### src/rtl/spwm_gate_sequencer.sv
// spwm_gate_sequencer: start/stop, fault and dead-time controller for a
// three-phase inverter gate stage. Sits between the sine/triangle comparators
// and the six gate pins. Every gate output comes straight from a flop.
//
// Optional feature macro: SPWM_SEQ_BOOT_EN
//   defined   -> bootstrap pre-charge state (BOOT) between IDLE and RUN
//   undefined -> IDLE goes straight to RUN; state never reads 1
module spwm_gate_sequencer #(
  parameter int DT_CYCLES   = 4,   // 1..255
  parameter int BOOT_CYCLES = 64   // 1..65535
) (
  input  logic       clk,
  input  logic       reset,       // asynchronous, active-low
  input  logic       en,
  input  logic       fault,
  input  logic       fault_clr,
  input  logic       a_cmd,
  input  logic       b_cmd,
  input  logic       c_cmd,
  output logic       Va,
  output logic       Van,
  output logic       Vb,
  output logic       Vbn,
  output logic       Vc,
  output logic       Vcn,
  output logic [1:0] state,
  output logic       running
);

  typedef enum logic [1:0] {
    ST_IDLE  = 2'd0,
    ST_BOOT  = 2'd1,
    ST_RUN   = 2'd2,
    ST_FAULT = 2'd3
  } state_e;

  localparam logic [7:0] DT_LOAD = 8'(DT_CYCLES);

  state_e     state_q, state_d;
  logic       running_q;
  logic [2:0] cmd;
  logic [2:0] hi_all;
  logic [2:0] lo_all;
  logic       run_entry;

  assign cmd       = {c_cmd, b_cmd, a_cmd};
  // Gates are computed from the next state so a state change and its gate
  // pattern appear on the same clock edge.
  assign run_entry = (state_d == ST_RUN) && (state_q != ST_RUN);

`ifdef SPWM_SEQ_BOOT_EN
  logic [15:0] boot_cnt_q;
  logic        boot_done;

  assign boot_done = (boot_cnt_q == 16'(BOOT_CYCLES - 1));

  // Boot counter: counts cycles spent in BOOT, cleared everywhere else.
  always_ff @(posedge clk or negedge reset) begin
    if (!reset) begin
      boot_cnt_q <= 16'd0;
    end else if ((state_q == ST_BOOT) && (state_d == ST_BOOT)) begin
      boot_cnt_q <= boot_cnt_q + 16'd1;
    end else begin
      boot_cnt_q <= 16'd0;
    end
  end
`endif

  // Next-state logic: fault beats en = 0, which beats normal progression.
  always_comb begin
    state_d = state_q;
    if (fault) begin
      state_d = ST_FAULT;
    end else begin
      unique case (state_q)
        ST_IDLE: begin
`ifdef SPWM_SEQ_BOOT_EN
          if (en) state_d = ST_BOOT;
`else
          if (en) state_d = ST_RUN;
`endif
        end
        ST_BOOT: begin
`ifdef SPWM_SEQ_BOOT_EN
          if (!en)            state_d = ST_IDLE;
          else if (boot_done) state_d = ST_RUN;
`else
          state_d = ST_IDLE;
`endif
        end
        ST_RUN: begin
          if (!en) state_d = ST_IDLE;
        end
        ST_FAULT: begin
          if (fault_clr && !en) state_d = ST_IDLE;
        end
        default: state_d = ST_IDLE;
      endcase
    end
  end

  // State and status register.
  always_ff @(posedge clk or negedge reset) begin
    if (!reset) begin
      state_q   <= ST_IDLE;
      running_q <= 1'b0;
    end else begin
      state_q   <= state_d;
      running_q <= (state_d == ST_RUN);
    end
  end

  genvar gi;
  generate
    for (gi = 0; gi < 3; gi++) begin : g_leg
      logic [7:0] dt_cnt_q, dt_cnt_d;
      logic       last_q, last_d;
      logic       hi_q, hi_d;
      logic       lo_q, lo_d;

      // Per-leg dead-time unit: any command change (or RUN entry) blanks both
      // gates for DT_CYCLES cycles before the new side is switched on.
      always_comb begin
        dt_cnt_d = 8'd0;
        last_d   = 1'b0;
        hi_d     = 1'b0;
        lo_d     = 1'b0;
        if (state_d == ST_RUN) begin
          if (run_entry || (cmd[gi] != last_q)) begin
            dt_cnt_d = DT_LOAD;
            last_d   = cmd[gi];
          end else begin
            last_d   = last_q;
            dt_cnt_d = (dt_cnt_q != 8'd0) ? (dt_cnt_q - 8'd1) : 8'd0;
          end
          if (dt_cnt_d == 8'd0) begin
            hi_d = last_d;
            lo_d = ~last_d;
          end
        end else if (state_d == ST_BOOT) begin
          lo_d = 1'b1;
        end
      end

      // Per-leg counter, command memory and gate flops.
      always_ff @(posedge clk or negedge reset) begin
        if (!reset) begin
          dt_cnt_q <= 8'd0;
          last_q   <= 1'b0;
          hi_q     <= 1'b0;
          lo_q     <= 1'b0;
        end else begin
          dt_cnt_q <= dt_cnt_d;
          last_q   <= last_d;
          hi_q     <= hi_d;
          lo_q     <= lo_d;
        end
      end

      assign hi_all[gi] = hi_q;
      assign lo_all[gi] = lo_q;
    end
  endgenerate

  assign Va      = hi_all[0];
  assign Van     = lo_all[0];
  assign Vb      = hi_all[1];
  assign Vbn     = lo_all[1];
  assign Vc      = hi_all[2];
  assign Vcn     = lo_all[2];
  assign state   = state_q;
  assign running = running_q;

endmodule
### config.mk
export PLATFORM = asap7
export DESIGN_NAME = spwm_gate_sequencer
export DESIGN_NICKNAME = d
export VERILOG_FILES = /design/src/rtl/spwm_gate_sequencer.sv
export SDC_FILE = /design/constraint.sdc
export NUM_CORES = 1
export LEC_CHECK = 0
export BUFFER_PORTS_ARGS = -buffer_cell BUFx2_ASAP7_75t_R
export CAP_MARGIN = 20
export CORE_ASPECT_RATIO = 1.25
export CORE_UTILIZATION = 29
export CORNER = BC
export CTS_BUF_LIST = BUFx8_ASAP7_75t_R
export DETAILED_ROUTE_END_ITERATION = 10
export PLACE_DENSITY_LB_ADDON = 0.2
export RECOVER_POWER = 50
export SYNTH_ARGS = -nofsm -noshare
export SYNTH_HDL_FRONTEND = slang
export SYNTH_SLANG_ARGS = --single-unit
### constraint.sdc
# times in ps, capacitances in fF
create_clock -name clk -period 320 [get_ports clk]
set_clock_uncertainty 20 [all_clocks]
set_input_delay 32 -clock clk [delete_from_list [all_inputs] [get_ports clk]]
set_output_delay 32 -clock clk [all_outputs]
set_load 1 [all_outputs]
==> results of run 1 <==
worst max path at each step:
stage	startpoint	end	slack (ps)	depth (start not counted)
6_report	g_leg[1].dt_cnt_q[0]	Vb	105	4
5_1_grt	g_leg[1].dt_cnt_q[0]	Vb	101	4
4_1_cts	g_leg[1].dt_cnt_q[0]	Vb	105	4
3_5_place_dp	g_leg[1].dt_cnt_q[0]	Vb	107	4
3_3_place_gp	g_leg[2].dt_cnt_q[0]	Vcn	109	4
2_1_floorplan	g_leg[2].dt_cnt_q[0]	Vcn	112	4
sequential cells by signal (all words and copies together) (netlist names):
name            cells
Vc                  1
Vbn                 1
running             1
Va                  1
Van                 1
Vb                  1
state               2
g_leg.dt_cnt_q     24
Vcn                 1
g_leg.last_q        3
synth_stat cells:
cell / number
AND5x1: 3
OA211x2: 4
OR4x1: 2
OA21x2: 8
OA221x2: 1
XOR2x2: 2
INVx1: 25
AND4x2: 2
OR3x1: 3
BUFx3: 1
NOR3x1: 1
NOR2x1: 13
NAND3x1: 1
AO21x1: 6
NAND2x1: 2
AND2x2: 16
INVx2: 1
TIEHIx1: 1
OR2x2: 1
AOI211x1: 3
AO32x1: 3
AND2x4: 1
AND4x1: 5
DFFASRHQNx1: 36
AOI21x1: 9
AND3x1: 12
AND5x2: 2
XNOR2x2: 7
cell type report:
cell class	instances	area, um2	share of cell area (%)
clock buffer	5	0.8748	2.649
tap	78	2.274	6.887
timing repair buffer	21	1.531	4.636
clock inverter	2	0.1021	0.3091
tie	36	1.575	4.768
sequential	36	13.65	41.32
inverter	26	1.152	3.488
multi-input combinational	107	11.87	35.94
power by group:
group,leakage (uW),switching [uW],total (uW),internal (uW)
combinational,0.0101,22.1,36.6,14.5
sequential,0.00364,2.57,102,99.7
clock,0.000810,57.6,130,72.4
cell families after synthesis:
logic type                synth area share (%)
and+or+nand+nor                          24.10
DFF                                      50.92
AOI/OAI and AO/OA                        14.80
buffers and inverters                    4.625
xor gates and xnor gates                 5.386
other                                   0.1632
routing by layer:
metal	vias up	routed length (um)	track usage, %
M7	-	0	0
M1	670	-	-
M4	15	30	1.686
M2	926	178	9.425
M6	0	0	0
M5	0	16	1.925
M3	59	234	9.008
metrics by stage:
step	utilization, %	total power, uW	worst slack, ps	std cells	instance area, um2
after global routing	36.76	279.6	100.7	311	33.02
after global placement	35.26	140.2	109.3	299	31.68
final	36.76	269.0	105.1	311	33.02
after detailed placement	35.26	140.1	107.2	299	31.68
after floorplan	-	129.6	111.7	206	28.33
after CTS	36.76	273.2	104.6	311	33.02
worst reg2reg max path, stage by stage (launching register included):
cell and delay, ps:
DFFASRHQNx1 54, AND4x1 34, AND3x1 40, AO32x1 29
AND4x1 24
==> impl_metrics.yaml, run 1 <==
sta:
  slew_violations: 0
  fin_crit_ps: 214.9
  fmax_ghz: 4.653
  rsz0062_at_grt: "false"
  tightest_slew_ps: 117.3
  finalSetupViolations: 0
  finalCritPeriodShare_pct: 67.16
  hold_ws_ps: 2.885
  slew_headroom_pct: 63.35
  finalHoldViolCount: 0
  tns_ps: 0
logic_synthesis:
  synth_top_area_cell: "DFFASRHQNx1"
  syn_area_per_cell_um2: 0.1567
  synthCells: 171
  synthTopCellsByArea: "DFFASRHQNx1, AND2x2, NOR2x1"
  ys_warn_count: 1
  synth_top_area_share_pct: 50.92
  ys_ff_latch: 36
  yosysSeqAreaShare_pct: 50.92
  netlist_area_um2: 26.80
  synth_cell_types: 28
drt:
  avgRoutedWirePerCell_um: 1.476
  drt-pass1-iter-count: 2
  vias_per_cell: 5.370
  finalWirelength_um: 459
  drtIter0Drc: 48
  post-route-drc-count: 0
  drtAntennaViolNets: 0
  vias: 1670
die:
  core_um2: 89.84
  dieWidth_um: 10.60
  fp.dieH_um: 12.75
  pin_count: 17
  die_area_um2: 135.1
  row_count: 39
  start_util_pct: 29.83
grt:
  grt_max_degree: 37
  overflow: 0
  track_usage_pct: 4.485
  grt_pass1_vias: 1551
  grt_pass1_wl_um: 758
worst_setup_path:
  cp-start-kind: "flop"
  worst-path-buf-inv: 0
  cpPeakStageDelay_ps: 54
  path_max_fanout: 8
  cp-end-kind: "flop"
  cp.arrival_ps: 217
  r2r_slack_ps: 105
  worst_path_most_repeated_cell: "AND4x1"
  crit_family: "simple AND/OR/NAND/NOR gates"
  required_ps: 322
  critPathKind: "reg2reg"
  cp_cell_sequence: "AND4x1 > AND3x1 > AO32x1 > AND4x1"
  worst_r2r_path_depth: 4
  reg2reg_from: "g_leg[1].dt_cnt_q[0]"
  r2r-end: "Vb"
  cpMaxStageDelayCell: "DFFASRHQNx1"
final_layout:
  layout-drive-gt1-share_pct: 30.90
  fin_nets: 241
  areaGrowthSynthToFinish_pct: 23.23
  diodes: 0
  mostFrequentLayoutCells: "DFFASRHQNx1, TIEHIx1, INVx1"
  n_fill_cell: 479
clock_network:
  cts_sinks: 36
  cts_max_level: 2
  post-cts-setup-buffers: 0
  cts_root_buf: "BUFx8"
  ctsHoldBuffers: 5
  cts.repair.resized: 0
  cts_buffers: 5
  insertion_delay_ps: 36
  tritoncts: "built"
  clk_pin_slew_ps: 11
  cts.path.max_buffers: 2
job:
  maxCapViolations: 0
placed_design:
  io_buffers: 16
  gp_congestion: 0.5074
  dpl.hpwl_um: 340.6
status:
  status: "finished clean"
pwr:
  vdd_ir_drop_max_v: 0.002392
  power_density_nw_per_um2: 8145
  leakage_uw: 0.01456
hold_path:
  hold_start: "b_cmd"
  hp-class: "in2reg"
  hold_depth: 3
  min_to: "Vb"
Power figures use the tool's default switching activity.
==> run 2: changes to the inputs <==
- clock period: 320 -> 180 ps (I/O delays scaled with it)
==> impl_metrics.yaml, run 2 (synthesis gave the netlist of run 1 again) <==
final_layout:
  final_common_cell: "BUFx3"
  final_util_pct: 42.84
  mostFrequentLayoutCells: "BUFx3, DFFASRHQNx1, TIEHIx1"
  final_cells: 365
  layout-drive-gt1-share_pct: 45.64
  diodes: 0
  areaGrowthSynthToFinish_pct: 43.63
  largest_reg_flops: 24
  top_register: "g_leg.dt_cnt_q"
  multi_input_area_um2: 12.41
  regArea_um2: 13.65
  n_fill_cell: 478
  fin_nets: 295
die:
  core_um2: 89.84
  start_util_pct: 29.83
  pin_count: 17
  fp.dieH_um: 12.75
  die_area_um2: 135.1
  row_count: 39
  dieWidth_um: 10.60
sta:
  fmax_ghz: 5.411
  fin_crit_ps: 184.8
  finalHoldViolCount: 0
  tightest_slew_ps: 108.2
  slew_headroom_pct: 66.18
  worst_slack_ps: -4.798
  rsz0062_at_grt: "true"
  finalSetupViolations: 7
  slew_violations: 0
  finalCritPeriodShare_pct: 102.7
placed_design:
  post-place-cells: 336
  dpl.hpwl_um: 362.2
  gp_congestion: 0.5262
  io_buffers: 16
hold_path:
  hp-class: "in2reg"
  hold_depth: 3
worst_setup_path:
  path_max_fanout: 3
  endpoint: "Vc"
  cp-start-kind: "flop"
  cp-end-kind: "flop"
  worst_r2r_path_depth: 4
  required_ps: 183
  cp.arrival_ps: 187
  reg2reg_from: "g_leg[2].dt_cnt_q[0]"
  critPathKind: "reg2reg"
  r2r-end: "Vc"
  startpoint: "g_leg[2].dt_cnt_q[0]"
  r2r_slack_ps: -5
clock_network:
  tritoncts: "built"
  cts_buffers: 5
  cts_max_level: 2
  cts.path.max_buffers: 2
  cts_root_buf: "BUFx8"
  cts_sinks: 36
  clk_pin_slew_ps: 11
  insertion_delay_ps: 36
job:
  maxCapViolations: 0
status:
  status: "finished, violations left"
  failed_checks: "negative setup slack"
pwr:
  sequentialPowerShare_pct: 33.4
  vdd_ir_drop_max_v: 0.004875
  leakage_uw: 0.02208
  pwr-share-clk_pct: 50.8
  switchingPower_uw: 149.5
  swShare_pct: 27.52
  comb_power_share_pct: 15.9
  p_int_uw: 393.6
  power_density_nw_per_um2: 14110
drt:
  post-route-drc-count: 0
  drtAntennaViolNets: 0
  drtIter0Drc: 33
  drt-pass1-iter-count: 3
  wl_m2_um: 201
  finalWirelength_um: 506
  vias: 1910
  avgRoutedWirePerCell_um: 1.386
  dr_wl_m4_um: 24
  dr_wl_m3_um: 266
  vias_per_cell: 5.233
grt:
  grt_pass1_wl_um: 831
  grt_pass1_vias: 1838
  track_usage_pct: 4.868
  grt_max_degree: 32
  overflow: 0
## run 2: cell count changes in the layout (fill, tap and decap cells not counted), sizes merged
| cell | before | now |
|---|---|---|
| BUF | 26 | 82 |
| INV | 28 | 26 |
## run 2: power groups by stage
stage / clock network, uW / registers [uW] / logic, uW
2_1_floorplan: 0 / 185 / 45.5
3_3_place_gp: 0 / 185 / 75.8
3_5_place_dp: 0 / 185 / 75.9
4_1_cts: 282 / 181 / 85.2
5_1_grt: 290 / 181 / 90.7
6_report: 276 / 181 / 86.3
## run 2: per-stage QoR
stage	setup slack [ps]	TNS, ps	area [um2]	power (uW)	hold WS [ps]
final	-4.798	-15.13	38.49	543.2	1.569
after global routing	-7.840	-34.46	38.49	562.6	0.3412
after CTS	-4.490	-8.106	38.07	548.8	0.5835
after detailed placement	-5.524	-19.33	35.21	260.9	14.82
after global placement	-4.318	-12.84	35.21	260.8	14.60
after floorplan	-20.76	-103.7	28.50	230.7	-18.90
## run 2: what timing repair did
item | CTS | global route
hold buffers | 16 | 0
setup buffers | 4 | 2
setup endpoints to repair | 7 | 15
resized for setup | 2 | 2
pin swaps | 7 | 9
endpoints found under the hold margin | 48 | 0
## run 2: metal layers
metal	global-route usage, %	share of wire [%]
M2	9.961	40
M3	10.35	53
M4	1.746	4.7
M5	1.711	2.8
M6	0	0
M7	0	0
## run 2: worst min path at each step
| stage | end | from |
|---|---|---|
| floorplan | Va | reset |
| global placement | Vb | b_cmd |
| detailed placement | Vb | b_cmd |
| CTS | state[0] | en |
| global route | state[0] | en |
| finish | state[0] | en |
## run 2: worst max-delay path, cell delays in order (launching register included)
cell and delay (ps):
DFFASRHQNx1 45, AND5x2 33, AND4x2 27, OA211x2 22, AND4x2 25
## run 2: area by class of cell
type / count / area share (%)
Sequential cell: 36 / 35.45
Multi-Input combinational cell: 107 / 32.23
Timing Repair Buffer: 75 / 16.14
Tap cell: 78 / 5.909
Tie cell: 36 / 4.091
Clock buffer: 7 / 3.182
Inverter: 26 / 2.992
==> run 3: changes to the inputs <==
- clock period: 180 -> 230 ps (I/O delays scaled with it)
==> impl_metrics.yaml, run 3 (synthesis gave the netlist of run 1 again) <==
placed_design:
  io_buffers: 16
  dpl.hpwl_um: 345.5
  gp_congestion: 0.5052
sta:
  fmax_ghz: 4.919
  finalSetupViolations: 0
  tns_ps: 0
  finalHoldViolCount: 5
  fin_crit_ps: 203.3
  rsz0062_at_grt: "false"
  slew_violations: 0
  tightest_slew_ps: 114.8
  finalCritPeriodShare_pct: 88.38
  hold_ws_ps: -2.941
  slew_headroom_pct: 64.13
worst_setup_path:
  path_max_fanout: 6
  cp-start-kind: "flop"
  reg2reg_from: "g_leg[2].dt_cnt_q[4]"
  critPathKind: "reg2reg"
  cpPeakStageDelay_ps: 49
  worst_path_most_repeated_cell: "AND5x2"
  worst-path-buf-inv: 0
  cpMaxStageDelayCell: "DFFASRHQNx1"
  worst_r2r_path_depth: 4
  startpoint: "g_leg[2].dt_cnt_q[4]"
  required_ps: 233
  worst-path-stages: 4
  crit_family: "simple AND/OR/NAND/NOR gates"
  cp.arrival_ps: 206
  cp-end-kind: "flop"
  cp_cell_sequence: "AND5x2 > AND4x2 > OA211x2 > AND5x2"
grt:
  overflow: 0
  track_usage_pct: 4.659
  globalRoutem4Util_pct: 1.716
  grt_pass1_vias: 1699
  grt_util_m2_pct: 9.886
  grt_pass1_wl_um: 798
  grt_busiest_layer: "M2"
  gr-usage-m3_pct: 9.462
  grt_max_degree: 37
final_layout:
  largest_reg_flops: 24
  n_fill_cell: 451
  areaGrowthSynthToFinish_pct: 28.02
  regArea_um2: 13.65
  layout-drive-gt1-share_pct: 34.55
  final_util_pct: 38.19
  mostFrequentLayoutCells: "DFFASRHQNx1, TIEHIx1, INVx1, BUFx2, AND2x2"
  diodes: 0
  multi_input_area_um2: 11.87
  fin_nets: 253
  top_register: "g_leg.dt_cnt_q"
pwr:
  leakage_uw: 0.01612
  power_density_nw_per_um2: 12280
  vdd_ir_drop_max_v: 0.002991
die:
  die_area_um2: 135.1
  start_util_pct: 29.83
  core_um2: 89.84
  fp.dieH_um: 12.75
  pin_count: 17
  dieWidth_um: 10.60
  row_count: 39
clock_network:
  post-cts-setup-buffers: 0
  cts.path.max_buffers: 2
  clk_pin_slew_ps: 12
  cts_max_level: 2
  ctsHoldBuffers: 10
  insertion_delay_ps: 37
  cts_sinks: 36
  cts_root_buf: "BUFx8"
  tritoncts: "built"
  cts.repair.resized: 0
  cts_buffers: 5
drt:
  post-route-drc-count: 0
  avgRoutedWirePerCell_um: 1.448
  drt-pass1-iter-count: 3
  finalWirelength_um: 469
  vias_per_cell: 5.358
  drtAntennaViolNets: 0
  vias: 1736
  drtIter0Drc: 35
job:
  maxCapViolations: 0
status:
  failed_checks: "negative hold slack"
  status: "finished, violations left"
hold_path:
  hp-class: "in2async"
[run 3: cell types whose count changed in the layout (fill, tap and decap cells not counted), sizes merged]
cell	previous run	this run
BUF	82	40
INV	26	27
[run 3: worst register-to-register path, stage by stage (launching register included)]
cell	delay, ps
DFFASRHQNx1	49
AND5x2	38
AND4x2	32
OA211x2	23
AND5x2	29
[run 3: power by group]
| group | leakage (uW) | total, uW | internal (uW) | switching, uW |
|---|---|---|---|---|
| registers | 0.00364 | 142 | 139 | 3.43 |
| logic | 0.0114 | 54.2 | 22.3 | 31.8 |
| clock network | 0.00111 | 225 | 139 | 85.7 |
| total | 0.0161 | 421 | 300 | 121 |
[run 3: path summary, 6_finish.rpt]
path | slack (ps) | endpoint
min | -3 | g_leg[1].dt_cnt_q[4]
min reg2reg | 22 | g_leg[0].dt_cnt_q[7]
max | 27 | Vcn
max in group asynchronous | 142 | g_leg[1].dt_cnt_q[5]
min in group clk | 0.9 | Vcn
max reg2reg | 27 | Vcn
[run 3: cell type report]
type,instances,share of cell area (%)
timing repair buffer,33,7.310
tie,36,4.590
inverter,26,3.315
tap,78,6.630
clock inverter,1,0.2125
clock buffer,7,3.570
sequential,36,39.78
multi-input combinational,107,34.59
[run 3: per-stage QoR]
| stage | setup slack, ps | instances | power (uW) | cell area (um2) | hold WS, ps |
|---|---|---|---|---|---|
| 5_1_grt | 22.78 | 324 | 435.4 | 34.31 | 1.122 |
| 3_3_place_gp | 30.23 | 306 | 195.9 | 32.29 | 20.29 |
| 2_1_floorplan | 21.74 | 206 | 180.3 | 28.33 | -13.90 |
| 6_report | 26.72 | 324 | 421.2 | 34.31 | -2.941 |
| 4_1_cts | 25.97 | 324 | 425.5 | 34.32 | 0.02304 |
| 3_5_place_dp | 28.19 | 306 | 195.8 | 32.29 | 20.28 |
[run 3: layer usage]
layer	share of wire, %	vias to the layer above	wire length [um]
M6	0	0	0
M4	5.8	15	27
M2	39	977	181
M7	0	-	0
M1	-	695	-
M5	3.2	0	15
M3	52	49	244
